File: src/rtl/cypher_pkg.sv
// Shared definitions for the cypher sender/detector link: FSM states, widths and
// the nibble-index-to-bit-slice convention used by both ends.
package cypher_pkg;
  localparam int NIBBLES  = 4;
  localparam int SUM_W    = 10;
  localparam int CNT_W    = 3;
  localparam int NIB_W    = 4;
  localparam int CYPHER_W = NIBBLES * NIB_W;

  typedef enum logic [1:0] {
    IDLE = 2'd0,
    SEND = 2'd1,
    DONE = 2'd2
  } state_e;

  // Index 0 is the most-significant nibble; out-of-range indices yield 0.
  function automatic logic [NIB_W-1:0] nib_slice(input logic [CYPHER_W-1:0] c,
                                                 input logic [CNT_W-1:0]    idx);
    logic [NIB_W-1:0] r;
    r = '0;
    for (int i = 0; i < NIBBLES; i++)
      if (idx == CNT_W'(i)) r = c[CYPHER_W-1-NIB_W*i -: NIB_W];
    return r;
  endfunction
endpackage

File: src/rtl/cypher_sender_if.sv
// Source/sink side signals of the cypher sender; master is the sender itself.
interface cypher_sender_if;
  import cypher_pkg::*;

  logic                start;
  logic                abort;
  logic [CYPHER_W-1:0] fullcypher;
  logic                ready;
  logic [NIB_W-1:0]    seq_output;
  logic                valid;
  logic                busy;
  logic                done;
  logic [SUM_W-1:0]    sum;

  modport master (
    input  start, abort, fullcypher, ready,
    output seq_output, valid, busy, done, sum
  );

  modport slave (
    output start, abort, fullcypher, ready,
    input  seq_output, valid, busy, done, sum
  );
endinterface

File: src/rtl/cypher_nibble_sel.sv
// Combinational 16->4 symbol mux indexed by the nibble counter.
module cypher_nibble_sel
  import cypher_pkg::*;
(
  input  logic [CYPHER_W-1:0] cypher_i,
  input  logic [CNT_W-1:0]    idx_i,
  output logic [NIB_W-1:0]    nib_o
);
  assign nib_o = nib_slice(cypher_i, idx_i);
endmodule

File: src/rtl/cypher_sender.sv
// Latches a 16-bit cypher on start and streams it MS-nibble first over
// valid/ready, keeping a running sum of accepted symbols.
module cypher_sender
  import cypher_pkg::*;
(
  input  logic             clock,
  input  logic             reset,
  cypher_sender_if.master  bus
);
  state_e              state_q, state_d;
  logic [CYPHER_W-1:0] cypher_q, cypher_d;
  logic [CNT_W-1:0]    cnt_q, cnt_d;
  logic [SUM_W-1:0]    sum_q, sum_d;
  logic [NIB_W-1:0]    nib;
  logic                valid, busy, done;
  logic [NIB_W-1:0]    seq;

  cypher_nibble_sel u_sel (
    .cypher_i (cypher_q),
    .idx_i    (cnt_q),
    .nib_o    (nib)
  );

  always_ff @(posedge clock) begin
    if (reset) begin
      state_q  <= IDLE;
      cypher_q <= '0;
      cnt_q    <= '0;
      sum_q    <= '0;
    end else begin
      state_q  <= state_d;
      cypher_q <= cypher_d;
      cnt_q    <= cnt_d;
      sum_q    <= sum_d;
    end
  end

  always_comb begin
    state_d  = state_q;
    cypher_d = cypher_q;
    cnt_d    = cnt_q;
    sum_d    = sum_q;
    valid    = 1'b0;
    busy     = 1'b0;
    done     = 1'b0;
    seq      = '0;
    case (state_q)
      IDLE: begin
        // start wins over a simultaneous abort here
        if (bus.start) begin
          state_d  = SEND;
          cypher_d = bus.fullcypher;
          cnt_d    = '0;
          sum_d    = '0;
        end
      end
      SEND: begin
        valid = 1'b1;
        busy  = 1'b1;
        seq   = nib;
        // abort beats an accept in the same cycle: the symbol is not counted
        if (bus.abort) begin
          state_d = IDLE;
          cnt_d   = '0;
        end else if (bus.ready) begin
          sum_d = sum_q + SUM_W'(nib);
          cnt_d = cnt_q + CNT_W'(1);
          if (cnt_q == CNT_W'(NIBBLES - 1)) state_d = DONE;
        end
      end
      DONE: begin
        busy    = 1'b1;
        done    = 1'b1;
        state_d = IDLE;
        if (bus.abort) cnt_d = '0;
      end
      default: state_d = IDLE;
    endcase
  end

  assign bus.valid      = valid;
  assign bus.busy       = busy;
  assign bus.done       = done;
  assign bus.seq_output = seq;
  assign bus.sum        = sum_q;
endmodule
File: src/flat_wrapper.sv
// flat-port wrapper written by rule: the top's interface ports become plain ports
module cypher_sender_flat import cypher_pkg::*;
  (clock, reset, bus_start, bus_abort, bus_fullcypher, bus_ready, bus_seq_output, bus_valid, bus_busy, bus_done, bus_sum);
  cypher_sender_if bus_i ();
  input  logic clock;
  input  logic reset;
  input wire logic [$bits(bus_i.start)-1:0] bus_start;
  input wire logic [$bits(bus_i.abort)-1:0] bus_abort;
  input wire logic [$bits(bus_i.fullcypher)-1:0] bus_fullcypher;
  input wire logic [$bits(bus_i.ready)-1:0] bus_ready;
  output wire logic [$bits(bus_i.seq_output)-1:0] bus_seq_output;
  output wire logic [$bits(bus_i.valid)-1:0] bus_valid;
  output wire logic [$bits(bus_i.busy)-1:0] bus_busy;
  output wire logic [$bits(bus_i.done)-1:0] bus_done;
  output wire logic [$bits(bus_i.sum)-1:0] bus_sum;
  assign bus_i.start = bus_start;
  assign bus_i.abort = bus_abort;
  assign bus_i.fullcypher = bus_fullcypher;
  assign bus_i.ready = bus_ready;
  assign bus_seq_output = bus_i.seq_output;
  assign bus_valid = bus_i.valid;
  assign bus_busy = bus_i.busy;
  assign bus_done = bus_i.done;
  assign bus_sum = bus_i.sum;
  cypher_sender u_core (.clock(clock), .reset(reset), .bus(bus_i));
endmodule
File: config.mk
export PLATFORM = asap7
export DESIGN_NAME = cypher_sender_flat
export DESIGN_NICKNAME = d
export VERILOG_FILES = /design/src/rtl/cypher_pkg.sv /design/src/rtl/cypher_sender_if.sv /design/src/rtl/cypher_nibble_sel.sv /design/src/rtl/cypher_sender.sv /design/src/flat_wrapper.sv
export SDC_FILE = /design/constraint.sdc
export NUM_CORES = 1
export LEC_CHECK = 0
export BUFFER_PORTS_ARGS = -buffer_cell BUFx2_ASAP7_75t_R
export CAP_MARGIN = 15
export CELL_PAD_IN_SITES_DETAIL_PLACEMENT = 0
export CELL_PAD_IN_SITES_GLOBAL_PLACEMENT = 1
export CORE_UTILIZATION = 39
export CORNER = TC
export CTS_CLUSTER_DIAMETER = 15
export CTS_CLUSTER_SIZE = 16
export DETAILED_ROUTE_END_ITERATION = 16
export PLACE_DENSITY = 0.75
export SLEW_MARGIN = 25
export SYNTH_ARGS = -nofsm -noshare
export SYNTH_HDL_FRONTEND = slang
export SYNTH_HIERARCHICAL = 1
export SYNTH_MINIMUM_KEEP_SIZE = 0
export SYNTH_SLANG_ARGS = --single-unit
File: constraint.sdc
# times in ps, capacitances in fF
create_clock -name clock -period 370 [get_ports clock]
set_input_delay 18.5 -clock clock [delete_from_list [all_inputs] [get_ports clock]]
set_output_delay 18.5 -clock clock [all_outputs]
set_load 0.5 [all_outputs]
**Word level (Yosys, flattened, before mapping)**

Index checks and enable logic that the tools add are counted.

- Register bits: 31
- Input bits: 21
- Output and inout port bits: 17
- Word-level logic and storage cells: 48

- Add/subtract/negate cells: 2
- Equality and inequality tests: 11
- Muxes and demuxes: 22
- Reduce and logical (&&, ||, !) cells: 9

Operators by type and width:

| kind | count |
|---|---|
| 10-bit 2-to-1 mux | 3 |
| 4-bit 2-to-1 mux | 5 |
| 10-bit one-hot mux with 2 select lines | 1 |
| 3-bit 2-to-1 mux | 4 |
| 10-bit by 4-bit adder with 10-bit output | 1 |
| 3-bit one-hot mux with 3 select lines | 1 |
| 2-bit 2-to-1 mux | 4 |
| 2-bit inequality test, second input constant | 4 |
| 4-bit AND reduction | 2 |
| 3-bit by 2-bit == test with 1-bit output, second input constant | 2 |
| 2-bit one-hot mux with 2 select lines | 1 |
| 3-bit by 1-bit adder with 3-bit output, second input constant | 1 |
| 3-bit by 1-bit == test with 1-bit output, second input constant | 1 |
| 3-bit zero test | 1 |
| 1-bit 2-to-1 mux | 3 |
| 3-bit by 2-bit inequality test with 1-bit output, second input constant | 1 |
| 3-bit inequality test, second input constant | 1 |
| 3-bit AND reduction | 1 |
| 3-bit nonzero test | 1 |
| 2-bit by 1-bit == test with 1-bit output, second input constant | 1 |
| 2-bit == test, second input constant | 1 |
| 2-bit zero test | 1 |
| 2-bit AND reduction | 1 |
| 2-bit nonzero test | 1 |
| 2-bit OR reduction | 1 |

**Depth between registers and ports, before layout**

Gate-level depths: netlist of run 1.

- Word-level depth: 9
- Gate-level depth with buffers: 13
- Depth with buffers taken out: 11

**Cells and area by module**

Netlist of run 1, hierarchy kept.

Modules (own cells, without submodules):

| module | times used | cells each | area each (µm²) |
|---|---|---|---|
| cypher_sender | 1 | 201 | 24.932 |
| cypher_nibble_sel | 1 | 31 | 3.018 |

**Worst setup path before layout of run 1**

OpenSTA, ideal clock, no wires.

- Path kind: reg-to-reg
- Start point: register u_core.cnt_q[0]
- End point: register u_core.sum_q[8], in the netlist u_core/bus.sum[8]
- Setup time: 20.4 ps
- Arrival time: 407.0 ps
- Required time: 349.6 ps
- Path slack: -57.3 ps
- Cell stages (with the launch flop): 14
- Path through: DFFHQNx1 INVx1 BUFx6f BUFx6f NAND2x2 OA21x2 AOI211x1 AND2x2 FAx1 INVx1 MAJx2 MAJx2 NAND3x1 AND3x1

- Longest elaborated chain between the ends: 9

RTL lines:

| element | RTL line | RTL |
|---|---|---|
| start, declared | cypher_sender.sv:12 | `logic [CNT_W-1:0] cnt_q, cnt_d;` |
| start signal, assigned | cypher_sender.sv:33 | `cnt_q <= cnt_d;` |
| 3-bit zero test | cypher_pkg.sv:22 | `if (idx == CNT_W'(i)) r = c[CYPHER_W-1-NIB_W*i -: NIB_W];` |
| 4-bit 2-to-1 mux (3 in series) | cypher_pkg.sv:22 |  |
| 4-bit 2-to-1 mux * | cypher_pkg.sv:22 |  |
| net u_core.nib[0] | cypher_sender.sv:14 | `logic [NIB_W-1:0] nib;` |
| 10-bit by 4-bit adder with 10-bit output * | cypher_sender.sv:66 | `sum_d = sum_q + SUM_W'(nib);` |
| 10-bit 2-to-1 mux * | cypher_sender.sv:65 | `end else if (bus.ready) begin` |
| 10-bit 2-to-1 mux * | cypher_sender.sv:62 | `if (bus.abort) begin` |
| 10-bit one-hot mux with 2 select lines * | cypher_sender.sv:47 | `case (state_q)` |
| end signal, assigned | cypher_sender.sv:34 | `sum_q <= sum_d;` |
| end, declared | cypher_sender.sv:13 | `logic [SUM_W-1:0] sum_q, sum_d;` |

The timed path passes the listed nets; every way through them passes the cells marked *. The select of a mux whose other input is x is not followed.
A chain may end at the register's enable or synchronous reset.

**Worst setup path after layout of run 1**

- Start point: register u_core.cnt_q[0]
- End point: register u_core.sum_q[9], in the netlist u_core/bus.sum[9]

The elaborated chain is that of the path after synthesis.

==> results.toml, run 1 <==
[drt]
vias_per_cell = 6.17
drt_iter0_drc = 57
ant_nets = 0
vias = 2154
finalWirelength_um = 560
drt-pass1-iter-count = 4
routedWlPerCell_um = 1.60
drc = 0

[floorplan]
ios = 38
die_h_um = 10.5
rows = 31
initial_core_util_pct = 39.6
die_x_um = 10.5
die_area_um2 = 110
core_um2 = 70.5

[run]
cap_viol_max_count = 0

[clock_tree]
cts_sinks = 31
cts.path.max_buffers = 2
cts_tree = "built"
cts_buffers = 5
path_clk_slew_ps = 33
insertion_delay_ps = 52
cts_root_buf = "BUFx2"
htree_levels = 2

[setup_path]
reg2reg_to = "u_core/bus.sum[9]$_SDFFE_PP0P_"
reg2regPathDepth = 11
critPathKind = "reg2reg"
r2r-start = "u_core/cnt_q[0]$_SDFFE_PP0P_"
path_max_fanout = 7
crit_start = "u_core/cnt_q[0]$_SDFFE_PP0P_"
end_kind = "register"
cp.arrival_ps = 401
rrSetupSlack_ps = 10
critPathRequiredTime_ps = 410
startpoint_type = "register"
endpoint = "u_core/bus.sum[9]$_SDFFE_PP0P_"

[power_and_ir_drop]
p_leak_nw = 31.1
irDropWorstVdd_mv = 1.47
powerDensity_mw_per_mm2 = 6730

[grt]
grt_use_total_pct = 6.22
gr-total-overflow = 0
grt_pass1_wl_um = 881
first_global_vias = 2004
grt_max_degree = 21

[place]
dp_cells = 334
dpl.hpwl_um = 425
port_buffers = 37
routabilityCongestion = 0.532

[timing]
rsz0062_at_grt = "true"
setup_viol = 0
tightest_slew_ps = 100
hold_viol = 0
period_needed_ps = 360
timing.fmax_mhz = 2770
skew_ps = 5.31
max_slew_margin_pct = 68.7
final_max_slew_viol_count = 0
setup_tns_ps = 0
finalCritPeriodShare_pct = 97.4

[cells_and_area]
syn2layout_area_growth_pct = 21.3
drive_gt1_share_pct = 49.8
fillers = 398
final_nets = 308
fin_cells = 349
diodes = 0

[yosys]
avgSynthCellArea_um2 = 0.120
synth_cell_types = 37
synth-seq-cells = 31
syn_nets = 254
postSynthCellCount = 232
yosysSeqAreaShare_pct = 32.3
synth_area_um2 = 28.0
ys_warn_count = 34

[run_status]
status = "completed"

[min_path]
min_path_type = "in2reg"
kinds of logic after synthesis:
logic type	count (synthesis)	synth area share [%]
buffers and inverters	57	11.4
AOI/OAI and AO/OA	64	27.5
adders and majority gates	5	2.61
xor gates and xnor gates	1	0.574
and+or+nand+nor	74	25.6
DFF	31	32.3
where the power goes:
part / switching [mW] / total (mW) / leakage, nW / internal [mW]
clock network: 0.0361 / 0.0671 / 0.861 / 0.0310
logic: 0.0263 / 0.0534 / 23.4 / 0.0270
registers: 0.00277 / 0.108 / 6.92 / 0.105
layout by cell type, fill, tap and decap left out, types with 2 or more instances in the layout:
cell type	count
AND2x2	6
AND3x1	13
AND4x1	3
AO21x1	11
AO31x2	2
AOI211x1	5
AOI21x1	5
BUFx2	44
BUFx3	18
DFFHQNx1	31
INVx1	42
INVx2	3
INVx3	2
MAJx2	4
NAND2x1	12
NAND3x1	3
NOR2x1	3
OA211x2	24
OA21x2	10
OAI21x1	2
OR2x2	19
OR3x1	8
final cells by class:
cell class              count  area [um^2]  area share, %
flip-flops and latches     31         9.04           26.7
inverters                  46         2.11           6.23
well taps                  62         1.81           5.33
repair inverters            1       0.0583          0.172
clock inverters             1       0.0729          0.215
repair buffers             57         4.42           13.0
multi-input cells         144         15.7           46.3
clock buffers               7        0.685           2.02
Yosys cell counts:
| master | count | area share (%) |
|---|---|---|
| AO221x1 | 1 | 0.52 |
| INVx1 | 43 | 6.7 |
| OR3x2 | 1 | 0.37 |
| NOR2x1 | 3 | 0.94 |
| AO21x1 | 11 | 3.4 |
| INVx2 | 2 | 0.42 |
| NAND2x1 | 12 | 3.8 |
| AO21x2 | 1 | 0.37 |
| AND4x1 | 3 | 1.1 |
| XOR2x2 | 1 | 0.57 |
| OA31x2 | 1 | 0.78 |
| NAND2x2 | 1 | 0.52 |
| OA21x2 | 10 | 3.7 |
| FAx1 | 1 | 0.73 |
| NOR2x2 | 1 | 0.52 |
| OA211x2 | 24 | 10 |
| MAJx2 | 4 | 1.9 |
| OR2x2 | 19 | 5.9 |
| AOI21x1 | 5 | 2.1 |
| AND5x1 | 1 | 0.42 |
| BUFx3 | 1 | 0.31 |
| AO22x1 | 1 | 0.47 |
| INVx4 | 1 | 0.31 |
| AND3x1 | 13 | 4.1 |
| BUFx2 | 6 | 1.6 |
| AOI211x1 | 5 | 3.1 |
| AND5x2 | 1 | 1.0 |
| AND2x2 | 6 | 1.9 |
| NAND3x1 | 3 | 1.7 |
| OR4x1 | 1 | 0.37 |
| DFFHQNx1 | 31 | 32 |
| AO31x2 | 2 | 1.7 |
| OR3x1 | 8 | 2.5 |
| OAI21x1 | 2 | 0.83 |
| AO22x2 | 1 | 0.52 |
| OR5x1 | 1 | 0.42 |
| BUFx6f | 4 | 2.1 |
critical path, cell delays in order, from the launching register on:
cell	delay [ps]
DFFHQNx1	72
INVx3	20
NAND2x1	11
OA211x2	36
AOI211x1	18
AND2x2	26
FAx1	29
INVx1	17
MAJx2	24
MAJx2	33
AND5x1	44
AO21x2	17
through the flow:
step | worst slack [ps] | hold slack (ps) | cell area, um^2 | util [%] | power (mW)
final | 9.54 | 2.24 | 33.9 | 48.1 | 0.228
after global routing | -4.09 | 1.46 | 33.9 | 48.1 | 0.235
after CTS | 3.29 | 3.10 | 33.5 | 47.5 | 0.228
after detailed placement | 7.52 | 49.1 | 32.6 | 46.2 | 0.164
after global placement | 11.6 | 48.9 | 32.6 | 46.2 | 0.164
after floorplan | -35.7 | 37.9 | 28.1 | - | 0.154
timing repair:
item                       in CTS  in global routing
setup endpoints to repair       0                  5
hold buffers                    2                  0
setup buffers                   0                  4
hold endpoints to repair        5                  0
gates resized for setup         0                  2
layer usage:
layer  routed length [um]  global-route usage (%)  vias to the layer above  share of wire (%)
M2                    225                    13.2                     1135                 40
M5                     31                    2.75                        2                5.5
M7                      0                       0                        -                  0
M4                     35                    1.95                       29                6.3
M6                      0                       0                        0                  0
M3                    268                    12.5                       98                 48
M1                      -                       -                      890                  -
worst min path at each step:
| stage | start | endpoint | slack [ps] | depth (start not counted) |
|---|---|---|---|---|
| 6_report | reset | u_core/cnt_q[2]$_SDFFE_PP0P_ | 2 | 3 |
| 5_1_grt | reset | u_core/bus.sum[1]$_SDFFE_PP0P_ | 1 | 3 |
| 4_1_cts | reset | u_core/bus.sum[1]$_SDFFE_PP0P_ | 3 | 3 |
| 3_5_place_dp | reset | u_core/cnt_q[1]$_SDFFE_PP0P_ | 49 | 2 |
| 3_3_place_gp | reset | u_core/bus.sum[1]$_SDFFE_PP0P_ | 49 | 2 |
| 2_1_floorplan | bus_fullcypher[6] | u_core/cypher_q[6]$_SDFFE_PP0P_ | 38 | 1 |
state kept, by name, summed over array words and instances (netlist names):
name / cells
u_core/cypher_q: 16
u_core/state_q: 2
u_core/bus.sum: 10
u_core/cnt_q: 3
No activity file was read; power rests on OpenSTA's default activity.
==> run 2: changes to the inputs <==
Settings changed: CTS_CLUSTER_SIZE 16 to 28, RECOVER_POWER from default to 100.
==> run 2 against run 1 <==
Against the previous run: cell area hardly changed; sequential power is essentially flat; setup slack hardly changed; global-route usage did not move; hold slack is essentially flat.
==> results.toml, run 2 (synthesis results as in run 1) <==
[grt]
grt_pass1_wl_um = 881
first_global_vias = 2004
m2_usage_pct = 13.2
busiest_layer = "M2"
use_m4_pct = 1.95
grt_util_m3_pct = 12.5
grt_use_total_pct = 6.22
grt_max_degree = 21
gr-total-overflow = 0

[cells_and_area]
drive_gt1_share_pct = 49.5
layout_commonest_cell = "BUFx2"
fin_util_pct = 48.1
fillers = 398
fin_cells = 349
final_nets = 308
syn2layout_area_growth_pct = 21.3
largest_reg_flops = 16
fin_area_um2 = 33.9
diodes = 0
largest_register = "u_core/cypher_q"
final_cell_mix = "BUFx2, INVx1, DFFHQNx1"

[setup_path]
rrSetupSlack_ps = 10
startpoint_type = "register"
path_max_fanout = 7
r2r-start = "u_core/cnt_q[0]$_SDFFE_PP0P_"
cp_cell_sequence = "INVx3 > NAND2x1 > OA211x2 > AOI211x1 > AND2x2 > FAx1 > INVx1 > MAJx2 > MAJx2 > AND5x1 > AO21x2"
cp_top_family = "adder cells"
critPathRequiredTime_ps = 410
critPathMaxStageDelay_ps = 72
critPathKind = "reg2reg"
timing.critical_path.buf_inv = 2
reg2reg_to = "u_core/bus.sum[9]$_SDFFE_PP0P_"
cp.arrival_ps = 401
reg2regPathDepth = 11
end_kind = "register"
cp_common_cell = "MAJx2"
cp_slowest_cell = "DFFHQNx1"

[power_and_ir_drop]
p_leak_nw = 31.1
total_power_mw = 0.228
irDropWorstVdd_mv = 1.47
powerDensity_mw_per_mm2 = 6730

[clock_tree]
cts_tree = "built"
insertion_delay_ps = 52
path_clk_slew_ps = 33
cts_buffers = 5
cts_root_buf = "BUFx2"
cts_sinks = 31
htree_levels = 2
cts.path.max_buffers = 2

[drt]
finalWirelength_um = 559
vias_per_cell = 6.16
ant_nets = 0
vias = 2151
drt_iter0_drc = 57
drc = 0
routedWlPerCell_um = 1.60
drt-pass1-iter-count = 4

[place]
dpl.hpwl_um = 425
routabilityCongestion = 0.532
dp_cells = 334
port_buffers = 37
post-place-ws_ps = 7.52
place_area_um2 = 32.6

[timing]
rsz0062_at_grt = "true"
setup_viol = 0
final_max_slew_viol_count = 0
finalCritPeriodShare_pct = 97.4
hold_ws_ps = 2.27
hold_viol = 0
tightest_slew_ps = 122
setup_tns_ps = 0
finalWorstSetupSlack_ps = 9.54
max_slew_margin_pct = 62.0
timing.fmax_mhz = 2770
skew_ps = 5.31
period_needed_ps = 360

[min_path]
hold_depth = 3
hold_path_end = "u_core/cnt_q[2]$_SDFFE_PP0P_"
min_path_type = "in2reg"
holdCritStartpoint = "reset"

[floorplan]
die_h_um = 10.5
rows = 31
die_area_um2 = 110
core_um2 = 70.5
initial_core_util_pct = 39.6
ios = 38
die_x_um = 10.5

[run]
cap_viol_max_count = 0

[run_status]
status = "completed"
## run 2: how the worst max path moves through the flow
stage                                       from                             end  slack [ps]  depth (start not counted)
finish              u_core/cnt_q[0]$_SDFFE_PP0P_  u_core/bus.sum[9]$_SDFFE_PP0P_          10                         11
global route        u_core/cnt_q[0]$_SDFFE_PP0P_  u_core/bus.sum[8]$_SDFFE_PP0P_          -4                         11
CTS                 u_core/cnt_q[0]$_SDFFE_PP0P_  u_core/bus.sum[9]$_SDFFE_PP0P_           3                         11
detailed placement  u_core/cnt_q[0]$_SDFFE_PP0P_  u_core/bus.sum[9]$_SDFFE_PP0P_           8                         11
global placement    u_core/cnt_q[0]$_SDFFE_PP0P_  u_core/bus.sum[9]$_SDFFE_PP0P_          12                         11
floorplan           u_core/cnt_q[0]$_SDFFE_PP0P_  u_core/bus.sum[8]$_SDFFE_PP0P_         -36                         13
## run 2: metal layers
layer | part of all wire, % | routed length [um] | vias up
M6 | 0 | 0 | 0
M5 | 5.5 | 31 | 2
M3 | 48 | 268 | 94
M4 | 6.3 | 35 | 29
M2 | 40 | 224 | 1136
M7 | 0 | 0 | -
M1 | - | - | 890
## run 2: final cells by class
class,count,area [um^2],share of cell area [%]
multi-input cells,144,15.7,46.3
flip-flops and latches,31,9.04,26.7
repair buffers,57,4.42,13.0
inverters,46,2.11,6.24
well taps,62,1.81,5.33
clock buffers,7,0.685,2.02
clock inverters,1,0.0729,0.215
repair inverters,1,0.0583,0.172
## run 2: timing repair
item,4_1_cts,5_1_grt
gates resized for setup,0,2
hold endpoints to repair,5,0
setup buffers,0,4
hold buffers,2,0
setup endpoints to repair,0,5
## run 2: report_power, final
group          leakage, nW  internal (mW)  total, mW  switching, mW
sequential            6.92          0.105      0.108        0.00276
clock                0.861         0.0310     0.0671         0.0361
combinational         23.3         0.0270     0.0533         0.0263
## run 2: worst reg2reg max path: stages (launching register included)
cell	delay, ps
DFFHQNx1	72
INVx3	20
NAND2x1	11
OA211x2	36
AOI211x1	18
AND2x2	27
FAx1	29
INVx1	17
MAJx2	24
MAJx2	33
AND5x1	44
AO21x2	17
==> run 3: changes to the inputs <==
Settings changed: SYNTH_HIERARCHICAL 1 to default, SYNTH_MINIMUM_KEEP_SIZE 0 to default.
==> run 3 against run 2 <==
Against the previous run: clock power shrank 5.4%; first-iteration DRC count shrank 30%; total power shrank 7.6%; cell area shrank 5.9%; synthesized cell count shrank 11%; setup slack lost 3.1 ps; sequential power is essentially flat; non-clock buffer count grew 5; largest cell class unchanged.
==> results.toml, run 3 <==
[cells_and_area]
diodes = 0
final_cell_mix = "BUFx2, DFFHQNx1, OA211x2"
final_nets = 287
syn2layout_area_growth_pct = 24.6
largest_reg_flops = 16
drive_gt1_share_pct = 51.5
fin_util_pct = 50.6
layout_commonest_cell = "BUFx2"
fin_cells = 324
fillers = 357
largest_register = "u_core.cypher_q"

[timing]
period_needed_ps = 364
hold_ws_ps = 1.97
final_max_slew_viol_count = 0
max_slew_margin_pct = 59.7
timing.fmax_mhz = 2750
finalCritPeriodShare_pct = 98.3
setup_viol = 0
rsz0062_at_grt = "true"
skew_ps = 4.51
tightest_slew_ps = 129
setup_tns_ps = 0
hold_viol = 0

[power_and_ir_drop]
total_power_mw = 0.211
powerDensity_mw_per_mm2 = 6610
p_leak_nw = 30.5
irDropWorstVdd_mv = 1.63

[place]
dpl.hpwl_um = 385
port_buffers = 37
dp_cells = 303
routabilityCongestion = 0.530

[floorplan]
die_area_um2 = 102
die_x_um = 10.1
rows = 29
initial_core_util_pct = 40.6
ios = 38
die_h_um = 10.1
core_um2 = 63.0

[yosys]
synth_top_area_share_pct = 35.3
synth_area_leader_cell = "DFFHQNx1"
synth_common_cells = "DFFHQNx1, OA211x2, INVx1"
ys_warn_count = 1
synthArstFlopShare_pct = 0
synth_cell_types = 28
yosysMostFrequentCell = "DFFHQNx1"
yosysSeqAreaShare_pct = 35.3
ys.flop_type = "DFFHQNx1"
postSynthCellCount = 207
syn_nets = 229
avgSynthCellArea_um2 = 0.124
synth_area_um2 = 25.6
synth.area.top_cells = "DFFHQNx1, OA211x2, NAND2x1"
synth-seq-cells = 31

[grt]
first_global_vias = 1942
grt_use_total_pct = 6.44
grt_max_degree = 23
gr-total-overflow = 0
grt_pass1_wl_um = 832

[drt]
finalWirelength_um = 499
vias = 1970
drt_iter0_drc = 40
drc = 0
drt-pass1-iter-count = 3
routedWlPerCell_um = 1.54
vias_per_cell = 6.08
ant_nets = 0

[clock_tree]
cts.path.max_buffers = 2
insertion_delay_ps = 51
cts_sinks = 31
cts_tree = "built"
cts_root_buf = "BUFx2"
htree_levels = 2
cts_buffers = 5
path_clk_slew_ps = 29

[setup_path]
cp.arrival_ps = 404
critPathKind = "reg2reg"
end_kind = "register"
path_max_fanout = 6
startpoint_type = "register"
critPathRequiredTime_ps = 411

[min_path]
min_path_type = "in2reg"

[run_status]
status = "completed"

[run]
cap_viol_max_count = 0
-- run 3: changes by cell type in the layout (fill, tap and decap cells not counted), sizes merged, moves of 4 or more --
cell | before | now
MAJ | 4 | 0
AND2 | 6 | 18
NAND2 | 13 | 22
AOI211 | 5 | 0
BUF | 64 | 70
OR2 | 19 | 3
INV | 48 | 24
XNOR2 | 0 | 5
AO21 | 12 | 5
-- run 3: per-layer routing --
| metal | track usage [%] | up-vias | routed length, um |
|---|---|---|---|
| M7 | 0 | - | 0 |
| M6 | 0 | 0 | 0 |
| M5 | 2.16 | 0 | 18 |
| M4 | 2.76 | 24 | 38 |
| M3 | 12.8 | 86 | 239 |
| M2 | 13.7 | 1035 | 203 |
| M1 | - | 825 | - |
-- run 3: logic make-up (layout without fill, tap and decap cells) --
family	Yosys count	after routing	share of synthesized area [%]
compound gates	53	53	23.4
xor+xnor	6	6	3.82
fa+ha+maj	1	1	0.797
buf+inv	35	94	8.31
flops	31	31	35.3
simple gates	81	81	28.4
-- run 3: worst max-delay path, stage by stage (launching register included) --
cell and delay, ps:
DFFHQNx1 70, NAND2x1 12, OA211x2 38, OA21x2 27
NOR2x1 14, FAx1 25, OA211x2 45, OR4x2 51
AND4x1 24, XNOR2x2 28, AND2x2 19
-- run 3: final timing paths --
check	startpoint	endpoint	slack (ps)	cells after the start
hold / removal	reset	u_core.bus.sum[2]$_SDFFE_PP0P_	2	3
setup / recovery	u_core.cnt_q[1]$_SDFFE_PP0P_	u_core.bus.sum[6]$_SDFFE_PP0P_	6	10
hold reg to reg	u_core.bus.sum[2]$_SDFFE_PP0P_	u_core.bus.sum[2]$_SDFFE_PP0P_	70	2
setup reg to reg	u_core.cnt_q[1]$_SDFFE_PP0P_	u_core.bus.sum[6]$_SDFFE_PP0P_	6	10
-- run 3: timing repair --
item | 4_1_cts | 5_1_grt
setup buffers | 0 | 1
hold buffers | 12 | 0
gates resized for setup | 0 | 1
setup endpoints to repair | 0 | 5
endpoints found under the hold margin | 12 | 0
-- run 3: through the flow --
stage / setup slack (ps) / instance area (um^2)
CTS: 0.978 / 31.9
global route: -6.66 / 31.9
global placement: 2.58 / 30.3
detailed placement: 1.30 / 30.3
finish: 6.47 / 31.9
floorplan: -10.6 / 25.9
-- run 3: where the power goes --
part	internal, mW	switching (mW)	total [mW]
combinational	0.0215	0.0187	0.0401
clock	0.0303	0.0333	0.0635
sequential	0.104	0.00300	0.107
-- run 3: layout make-up --
type	count	area, um^2	share of cell area (%)
multi-input combinational	141	14.7	46.0
sequential	31	9.04	28.3
timing repair buffer	62	4.71	14.8
tap	58	1.69	5.30
inverter	24	1.06	3.34
clock buffer	8	0.714	2.24
